File: config.mk
export PLATFORM = asap7
export DESIGN_NAME = clk_gate_ctrl
export DESIGN_NICKNAME = d
export VERILOG_FILES = /design/src/rtl/clk_gate_ctrl.sv
export SDC_FILE = /design/constraint.sdc
export NUM_CORES = 1
export LEC_CHECK = 0
export BUFFER_PORTS_ARGS = -buffer_cell BUFx2_ASAP7_75t_R
export CAP_MARGIN = 10
export CORE_UTILIZATION = 59
export CORNER = BC
export CTS_CLUSTER_DIAMETER = 30
export DETAILED_ROUTE_END_ITERATION = 16
export GPL_TIMING_DRIVEN = 0
export PLACE_DENSITY_LB_ADDON = 0.05
export SLEW_MARGIN = 40
export SYNTH_ARGS = -nofsm -noshare
export SYNTH_HDL_FRONTEND = slang
export SYNTH_SLANG_ARGS = --single-unit
File: constraint.sdc
# times in ps, capacitances in fF
create_clock -name CLK -period 250 [get_ports CLK]
set_input_delay 50 -clock CLK [delete_from_list [all_inputs] [get_ports CLK]]
set_output_delay 50 -clock CLK [all_outputs]
set_load 1 [all_outputs]
File: src/rtl/clk_gate_ctrl.sv
// Divided-clock generator with per-channel sleep/wake gating.
// Each channel drains for a programmable number of div_clk periods before its gate closes.
module clk_gate_ctrl #(
  parameter int unsigned NUM_CH        = 2,
  parameter int unsigned DIV_WIDTH     = 4,
  parameter int unsigned SYNC_STAGES   = 2,
  parameter int unsigned DRAIN_PERIODS = 1
) (
  input  logic                 CLK,
  input  logic                 RESETn,
  input  logic [DIV_WIDTH-1:0] div_sel,
  input  logic [NUM_CH-1:0]    sleep_req,
  input  logic [NUM_CH-1:0]    wake,
  output logic                 div_clk,
  output logic [NUM_CH-1:0]    gclk,
  output logic [NUM_CH-1:0]    ch_on,
  output logic [NUM_CH-1:0]    sleep_ack
);

  typedef enum logic [1:0] {StRun, StPend, StSleep, StWake} ch_state_e;

  localparam logic [3:0] DrainInit = 4'(DRAIN_PERIODS);

  // Divider
  logic [DIV_WIDTH-1:0] count_q, count_d;
  logic [DIV_WIDTH-1:0] div_lat_q, div_lat_d;
  logic                 div_clk_q, div_clk_d;
  logic                 period_end;
  logic                 fall_tick;

  always_comb begin
    period_end = (count_q == div_lat_q);
    fall_tick  = period_end & div_clk_q;
    count_d    = period_end ? '0 : count_q + 1'b1;
    div_clk_d  = div_clk_q ^ period_end;
    // Only reload the half-period at a falling edge so no phase gets truncated.
    div_lat_d  = fall_tick ? div_sel : div_lat_q;
  end

  always_ff @(posedge CLK or negedge RESETn) begin
    if (!RESETn) begin
      count_q   <= '0;
      div_lat_q <= '0;
      div_clk_q <= 1'b0;
    end else begin
      count_q   <= count_d;
      div_lat_q <= div_lat_d;
      div_clk_q <= div_clk_d;
    end
  end

  assign div_clk = div_clk_q;

  // Wake synchroniser and pending latch
  logic [SYNC_STAGES-1:0][NUM_CH-1:0] sync_q;
  logic [NUM_CH-1:0]                  wake_s;
  logic [NUM_CH-1:0]                  wake_pend_q, wake_pend_d;
  logic [NUM_CH-1:0]                  wake_eff;

  always_comb begin
    wake_s      = sync_q[SYNC_STAGES-1];
    wake_eff    = wake_s | wake_pend_q;
    // Holds a short wake pulse until the next falling edge consumes it.
    wake_pend_d = fall_tick ? '0 : (wake_pend_q | wake_s);
  end

  always_ff @(posedge CLK or negedge RESETn) begin
    if (!RESETn) begin
      sync_q      <= '0;
      wake_pend_q <= '0;
    end else begin
      sync_q      <= {sync_q[SYNC_STAGES-2:0], wake};
      wake_pend_q <= wake_pend_d;
    end
  end

  // Per-channel control
  for (genvar i = 0; i < NUM_CH; i++) begin : g_ch
    ch_state_e  state_q, state_d;
    logic [3:0] drain_q, drain_d;
    logic       ch_on_q, ch_on_d;
    logic       ack_q;

    always_comb begin
      state_d = state_q;
      drain_d = drain_q;
      if (fall_tick) begin
        case (state_q)
          StRun: begin
            if (sleep_req[i] && !wake_eff[i]) begin
              state_d = StPend;
              drain_d = DrainInit;
            end
          end
          StPend: begin
            if (wake_eff[i] || !sleep_req[i]) begin
              state_d = StRun;
            end else begin
              drain_d = drain_q - 1'b1;
              if (drain_q == 4'd1) state_d = StSleep;
            end
          end
          StSleep: begin
            if (wake_eff[i] || !sleep_req[i]) state_d = StWake;
          end
          StWake:  state_d = StRun;
          default: state_d = StRun;
        endcase
      end
      // Enable only moves at the start of a low phase, keeping the gated clock glitch-free.
      ch_on_d = fall_tick ? (state_d != StSleep) : ch_on_q;
    end

    always_ff @(posedge CLK or negedge RESETn) begin
      if (!RESETn) begin
        state_q <= StRun;
        drain_q <= '0;
        ch_on_q <= 1'b0;
        ack_q   <= 1'b0;
      end else begin
        state_q <= state_d;
        drain_q <= drain_d;
        ch_on_q <= ch_on_d;
        ack_q   <= (state_d == StSleep);
      end
    end

    assign ch_on[i]     = ch_on_q;
    assign sleep_ack[i] = ack_q;

    ClockGate u_clock_gate (
      .CLK  (div_clk_q),
      .en   (ch_on_q),
      .GCLK (gclk[i])
    );
  end

endmodule

// Latch-based integrated clock gate: enable is captured while CLK is low.
module ClockGate (
  input  logic CLK,
  input  logic en,
  output logic GCLK
);

  logic en_lat;

  always_latch begin
    if (!CLK) en_lat = en;
  end

  assign GCLK = CLK & en_lat;

endmodule
==> results of run 1 <==
-- layout by cell type (no fill, tap or decap), types with 4 or more instances in the layout --
cell type                synthesis  layout
AND3x1_ASAP7_75t_R               8       8
TIEHIx1_ASAP7_75t_R              1      31
INVx1_ASAP7_75t_R               17      17
OR4x1_ASAP7_75t_R                4       4
XNOR2x2_ASAP7_75t_R              7       7
DFFASRHQNx1_ASAP7_75t_R         31      31
NOR2x1_ASAP7_75t_R               7       7
OA21x2_ASAP7_75t_R               7       7
XOR2x2_ASAP7_75t_R               5       5
AO21x1_ASAP7_75t_R              11      11
AOI21x1_ASAP7_75t_R              6       6
NAND2x1_ASAP7_75t_R              5       5
OR3x1_ASAP7_75t_R                4       4
AND2x2_ASAP7_75t_R              11      11
BUFx2_ASAP7_75t_R                9      30
OA211x2_ASAP7_75t_R              5       5
OAI21x1_ASAP7_75t_R              4       4
-- logic make-up after synthesis --
kind of cell,count (synthesis)
other,1
flip-flops,31
AND/OR/NAND/NOR,48
buffers and inverters,29
XOR/XNOR,13
AO/OA/AOI/OAI,37
latches,2
-- metrics by stage --
| step | instances | util [%] | worst slack (ps) |
|---|---|---|---|
| 6_report | 260 | 73.3 | 34.1 |
| 5_1_grt | 260 | 73.3 | 27.7 |
| 4_1_cts | 260 | 73.3 | 33.1 |
| 3_5_place_dp | 253 | 71.4 | 49.7 |
| 3_3_place_gp | 253 | 71.4 | 51.9 |
| 2_1_floorplan | 191 | - | 62.1 |
-- layout make-up --
class                   count  area (sq um)  area share (%)
well taps                  46          1.34            4.58
plain buffers              12          1.04            3.54
multi-input cells          98          10.7            36.4
inverters                  17         0.744            2.54
repair buffers             16          1.17            3.99
flip-flops and latches     33          12.2            41.7
clock buffers               7         0.773            2.64
tie cells                  31          1.36            4.63
-- critical path: stages, from the launching register on --
cell,delay (ps)
DFFASRHQNx1_ASAP7_75t_R,54
INVx1_ASAP7_75t_R,28
AND2x2_ASAP7_75t_R,21
BUFx2_ASAP7_75t_R,12
BUFx2_ASAP7_75t_R,12
-- where the power goes --
part           leakage [nW]  total [mW]  switching, mW  internal (mW)
sequential             3.81       0.292         0.0575          0.235
clock                 0.598       0.134         0.0621         0.0717
combinational          11.1       0.351          0.149          0.202
-- state kept, by name, summed over array words and instances (netlist names), 2 cells and up --
name,cells
wake_s,2
g_ch.ack_q,2
div_lat_q,4
wake_pend_q,2
count_q,4
g_ch.drain_q,8
g_ch.ch_on_q,2
g_ch.u_clock_gate.en_lat,2
sync_q,2
g_ch.state_q,4
-- worst max-delay path by stage --
| stage | endpoint | start | slack (ps) | cells past startpoint |
|---|---|---|---|---|
| floorplan | g_ch[0].drain_q[1]$_DFFE_PN0P_ | count_q[2]$_DFF_PN0_ | 62 | 5 |
| CTS | gclk[0] | div_clk$_DFF_PN0_ | 33 | 4 |
| detailed placement | g_ch[1].drain_q[2]$_DFFE_PN0P_ | count_q[1]$_DFF_PN0_ | 50 | 5 |
| finish | gclk[1] | div_clk$_DFF_PN0_ | 34 | 4 |
| global route | gclk[1] | div_clk$_DFF_PN0_ | 28 | 4 |
| global placement | g_ch[1].drain_q[2]$_DFFE_PN0P_ | count_q[1]$_DFF_PN0_ | 52 | 5 |
-- layer usage --
layer	part of all wire, %	wire length [um]
M7	0	0
M6	0	0
M5	2.0	8
M4	9.3	37
M3	51	204
M2	38	150
==> impl_results.md, run 1 <==
- Count of boundary I/O pins: 17
- Count of pins over their slew limit: 0
- Tightest Pin Transition: 100 ps
- Clock network latency to the later pin of the worst-skew pair: 37 ps
- Number of unconstrained endpoints: 2
- Number of CTS-inserted buffers: 5
- Detailed-route DRC error count: 0
- Clock transition at the register clock pins on the worst setup and hold paths after CTS: 21 ps
- Synthesis Warnings: 1
- GRT Max-Usage Layer: M2
- List of most frequent post-synthesis cells: 31 x DFFASRHQNx1_ASAP7_75t_R, 17 x INVx1_ASAP7_75t_R, 11 x AND2x2_ASAP7_75t_R, 11 x AO21x1_ASAP7_75t_R, 9 x BUFx2_ASAP7_75t_R
- Routed via count: 1610
- Max-cap violations: 0
- Min Clock Period, post-route: 216 ps
- Unrepaired setup endpoints after global routing: no
- Mean cell area of the mapped netlist: 0.153 sq um
- Placed wire-length estimate after detailed placement: 294 um
- Final period util: 86.4%
- M2 track demand over resource in global routing: 16.5%
- Wire length of the first global-routing pass: 651 um
- Summed instance area of the synthesized netlist: 24.7 sq um
- Count leader, synth: DFFASRHQNx1_ASAP7_75t_R
- Logic depth of the worst register-to-register path: 5
- Max transition margin: 68.6%
- Leakage power figure: 15.5 nW
- Final cell area excluding filler cells: 29.3 sq um
- Async SR Flop Fraction: 93.9%
- Hold WC Path Type: in -> reg
- Simple-gate area share of the yosys netlist: 18.4%
- Fraction of the mapped netlist area in compound gates: 16.3%
- Routed wire length: 400 um
- Result of the run: finished clean
- Core Footprint: 39.9 sq um
- Number of nets in the layout: 224
- Distinct cells, synth: 31
- Worst supply voltage drop on vdd: 9.41 mV
- Placed instance area: 28.5 sq um
- Number of register pins that no clock reaches: 2
- Clock Tree Root: BUFx2_ASAP7_75t_R
- RD Place Congestion: 0.506
- Share of the synthesized netlist area taken by xor and xnor gates: 8.51%
- Setup TNS: 0 ps
- Endpoint of the worst hold path: sync_q[0]$_DFF_PN0_
- Reg2Reg Capture Point: g_ch[1].drain_q[2]$_DFFE_PN0P_
- Kind of start point of the critical path: register
- Post-synthesis share of cell area spent on full adders, half adders and majority gates: 0%
- Flip-flop and latch count after synthesis: 33
- Global-route M3 utilization: 15.1%
- Width of the die: 8.47 um
- Die Y: 8.47 um
- Largest family of logic cells by synthesized area: simple AND/OR/NAND/NOR gates
- Drt wl/cell: 1.54 um
- Post-cts sizing count: 0
- Number of global-route vias before repair: 1458
- Worst slack on hold paths: 10.1 ps
- Start-to-end type of the worst setup path: reg -> out
- Fin. Hold Viols: 0
- Most frequently used flop master after synthesis: DFFASRHQNx1_ASAP7_75t_R
- Largest fanout of any net on the critical path: 7
- Starting DRT DRC Count: 33
- Initial standard-cell utilization of the core: 61.8%
- Worst Min Path Start: wake[0]
- Sort of element at the end of the critical path: output pin
- Num rows: 23
- Via count normalized by instance count: 6.19
- Clock tree skew after final layout: 3.07 ps
- Largest net degree at the start of global routing: 32
- Top cell type's share of synthesized area: 47.6%
- Maximum clock insertion buffer count: 2
- Power after layout: 0.777 mW
- Area Growth Syn to Fin: 18.6%
- Fill cell total of the finished layout: 205
- Reg-to-reg startpoint: count_q[1]$_DFF_PN0_
- Die ar.: 71.7 sq um
- Synthesized netlist cell count: 161
- Sum of overflow across all layers after global routing: 0
- Cell types occupying the most area after synthesis: DFFASRHQNx1_ASAP7_75t_R 48%, XNOR2x2_ASAP7_75t_R 4.6%, AND2x2_ASAP7_75t_R 3.9%
- M4 Track Usage GR: 2.70%
- Arrival time at the worst endpoint: 166 ps
- Number of buffer cells added on primary ports: 16
- CTS tree: built
- Aggregate global-route resource usage: 7.42%
- Post-CTS setup buffer count: 0
- Cell accounting for the most synthesized area: DFFASRHQNx1_ASAP7_75t_R
- First drt pass iteration count: 2
- Number of hold buffers added after cts: 0
- Power density normalized to cell area: 26600 nW/um^2
- Post-route ant nets: 0
- R2r setup slk: 46 ps
- Hold depth: 1
- Deepest level of the CTS H-tree: 2
- Total setup violations reported at the end of the flow: 0
- Fraction of layout instances using a drive strength above 1: 34.6%
- ANT cells: 0
- Required arrival time at the worst endpoint: 200 ps
- Fmax achieved: 4630 MHz
(Power assumes the default switching activity.)
==> inputs of run 2 (changes only) <==
--- a/config.mk
+++ b/config.mk
@@ -7,8 +7,9 @@
 export LEC_CHECK = 0
 export BUFFER_PORTS_ARGS = -buffer_cell BUFx2_ASAP7_75t_R
 export CAP_MARGIN = 10
-export CORE_UTILIZATION = 59
+export CORE_UTILIZATION = 60
 export CORNER = BC
+export CTS_BUF_LIST = BUFx16f_ASAP7_75t_R
 export CTS_CLUSTER_DIAMETER = 30
 export DETAILED_ROUTE_END_ITERATION = 16
 export GPL_TIMING_DRIVEN = 0
==> constraint.sdc (replaced) <==
# times in ps, capacitances in fF
create_clock -name CLK -period 270 [get_ports CLK]
set_input_delay 54 -clock CLK [delete_from_list [all_inputs] [get_ports CLK]]
set_output_delay 54 -clock CLK [all_outputs]
set_load 1 [all_outputs]
==> impl_results.md, run 2 (synthesis gave the netlist of run 1 again) <==
- Slowest CP cell: DFFASRHQNx1_ASAP7_75t_R (unchanged)
- Detailed-route DRC error count: 0 (unchanged)
- Post-route ant nets: 0 (unchanged)
- Number of CTS-inserted buffers: 5 (unchanged)
- Total setup violations reported at the end of the flow: 0 (unchanged)
- Kind of start point of the critical path: register (unchanged)
- Number of buffer cells added on primary ports: 16 (unchanged)
- Leading cell types in the layout, fill and taps excluded: 31 x DFFASRHQNx1_ASAP7_75t_R, 31 x TIEHIx1_ASAP7_75t_R, 25 x BUFx2_ASAP7_75t_R, 19 x INVx1_ASAP7_75t_R (was 31 x DFFASRHQNx1_ASAP7_75t_R, 31 x TIEHIx1_ASAP7_75t_R, 30 x BUFx2_ASAP7_75t_R, 17 x INVx1_ASAP7_75t_R)
- Die Y: 8.41 um (was 8.47 um)
- Combinational share of power: 38.6% (was 45.2%)
- Result of the run: finished clean (unchanged)
- Highest cell delay on the worst timing path: 50 ps (was 54 ps)
- Clock Tree Root: BUFx16f_ASAP7_75t_R (was BUFx2_ASAP7_75t_R)
- Count of pins over their slew limit: 0 (unchanged)
- Die ar.: 70.8 sq um (was 71.7 sq um)
- Most prevalent standard cell on the critical path: BUFx2_ASAP7_75t_R (unchanged)
- Flip-flop count of the largest register, all copies and words added: 8 (unchanged)
- Clock network fraction of design power: 29.0% (was 17.2%)
- Arrival time at the worst endpoint: 153 ps (was 166 ps)
- Power after layout: 0.844 mW (was 0.777 mW)
- Setup TNS: 0 ps (unchanged)
- Leakage power figure: 16.6 nW (was 15.5 nW)
- Starting DRT DRC Count: 26 (was 33)
- Required arrival time at the worst endpoint: 216 ps (was 200 ps)
- Number of hold buffers added after cts: 0 (unchanged)
- Unrepaired setup endpoints after global routing: no (unchanged)
- Share of the core filled with cells: 76.4% (was 73.3%)
- Largest fanout of any net on the critical path: 7 (unchanged)
- Wire length of the first global-routing pass: 657 um (was 651 um)
- Detailed-routed wire length on M3: 211 um (was 204 um)
- Tightest Pin Transition: 96.5 ps (was 100 ps)
- First drt pass iteration count: 2 (unchanged)
- Width of the die: 8.41 um (was 8.47 um)
- Register with the most flip-flops: g_ch.drain_q (unchanged)
- Clock transition at the register clock pins on the worst setup and hold paths after CTS: 7 ps (was 21 ps)
- Max transition margin: 69.9% (was 68.6%)
- Routed wire length: 386 um (was 400 um)
- Fmax achieved: 4830 MHz
- Fraction of layout instances using a drive strength above 1: 34.0% (was 34.6%)
- Sort of element at the end of the critical path: output pin (unchanged)
- Number of unconstrained endpoints: 2 (unchanged)
- Num rows: 23 (unchanged)
- Aggregate global-route resource usage: 7.54% (was 7.42%)
- Instance count after placement with tap cells included: 253 (unchanged)
- Final period util: 76.7%
- Worst slack on hold paths: 22.5 ps (was 10.1 ps)
- ANT cells: 0 (unchanged)
- Clock network latency to the later pin of the worst-skew pair: 31 ps (was 37 ps)
- Largest net degree at the start of global routing: 32 (unchanged)
- Proportion of total power due to net switching: 31.5% (was 34.6%)
- Number of register pins that no clock reaches: 2 (unchanged)
- Deepest level of the CTS H-tree: 2 (unchanged)
- Count of boundary I/O pins: 17 (unchanged)
- Core Footprint: 39.6 sq um (was 39.9 sq um)
- Sum of overflow across all layers after global routing: 0 (unchanged)
- RD Place Congestion: 0.523 (was 0.506)
- CTS tree: built (unchanged)
- Area Growth Syn to Fin: 22.6% (was 18.6%)
- Power density normalized to cell area: 27900 nW/um^2 (was 26600 nW/um^2)
- Max-cap violations: 0 (unchanged)
- Maximum clock insertion buffer count: 2 (unchanged)
- Placed wire-length estimate after detailed placement: 291 um (was 294 um)
- Initial standard-cell utilization of the core: 62.3% (was 61.8%)
- Number of global-route vias before repair: 1525 (was 1458)
- Hold WC Path Type: in -> reg (unchanged)
- Clock tree skew after final layout: 1.43 ps (was 3.07 ps)
- Via count normalized by instance count: 6.23 (was 6.19)
- Drt wl/cell: 1.48 um (was 1.54 um)
- M2 routed wirelength after detailed routing: 126 um (was 150 um)
- Post-CTS setup buffer count: 0 (unchanged)
- Sequential share of power: 32.4% (was 37.6%)
- Number of nets in the layout: 224 (unchanged)
- Amount of wire on M4 after detailed routing: 36 um (was 37 um)
- Worst supply voltage drop on vdd: 10.6 mV (was 9.41 mV)
- Start-to-end type of the worst setup path: reg -> out (unchanged)
- Routed via count: 1627 (was 1610)
- Cell internal power dissipation: 0.578 mW (was 0.509 mW)
- Cells along the critical path: INVx1, AND2x2, BUFx2, BUFx2 (unchanged)
- Final Non-Filler Cells: 261 (was 260)
- Fin. Hold Viols: 0 (unchanged)
- Min Clock Period, post-route: 207 ps
- Switching component of the power: 0.266 mW (was 0.269 mW)
- Post-cts sizing count: 0 (unchanged)
-- run 2: final timing paths --
kind / endpoint / slack [ps] / cells past startpoint / from
setup / recovery: gclk[1] / 63 / 4 / div_clk$_DFF_PN0_
hold / removal: sync_q[0]$_DFF_PN0_ / 22 / 1 / wake[0]
setup reg to reg: g_ch[0].drain_q[1]$_DFFE_PN0P_ / 67 / 5 / count_q[2]$_DFF_PN0_
hold reg to reg: wake_s[1]$_DFF_PN0_ / 31 / 1 / sync_q[1]$_DFF_PN0_
max in group asynchronous: count_q[1]$_DFF_PN0_ / 211 / 1 / RESETn
min in group asynchronous: g_ch[1].drain_q[0]$_DFFE_PN0P_ / 39 / 1 / RESETn
-- run 2: worst max-delay path, delay by kind of cell (launching register included) --
family | cells | cell delay [ps]
DFF | 1 | 50
buffers and inverters | 3 | 51
and+or+nand+nor | 1 | 21
-- run 2: per-layer routing --
metal / vias up / part of all wire, % / GRT usage (%)
M1: 613 / - / -
M2: 904 / 33 / 14.2
M3: 93 / 55 / 16.2
M4: 17 / 9.3 / 4.02
M5: 0 / 2.8 / 2.39
M6: 0 / 0 / 0
M7: - / 0 / 0
-- run 2: layout make-up --
| type | count | area [sq um] |
|---|---|---|
| tie | 31 | 1.36 |
| multi-input combinational | 98 | 10.7 |
| buffer | 12 | 1.04 |
| inverter | 17 | 0.744 |
| fill | 194 | 9.33 |
| tap | 46 | 1.34 |
| sequential | 33 | 12.2 |
| timing repair buffer | 16 | 1.17 |
| clock inverter | 3 | 0.146 |
| clock buffer | 5 | 1.60 |
-- run 2: through the flow --
step                setup WS [ps]  cell area (sq um)
floorplan                    82.1               26.0
global placement             73.4               28.5
detailed placement           71.3               28.5
CTS                          62.0               30.2
global route                 56.6               30.2
finish                       62.9               30.2
-- run 2: power by group through the flow --
stage               Clock [mW]  Combinational [mW]  Sequential [mW]
finish                   0.245               0.326            0.273
global route             0.254               0.337            0.276
CTS                      0.248               0.326            0.273
detailed placement           0               0.324            0.275
global placement             0               0.319            0.273
floorplan                    0               0.287            0.269
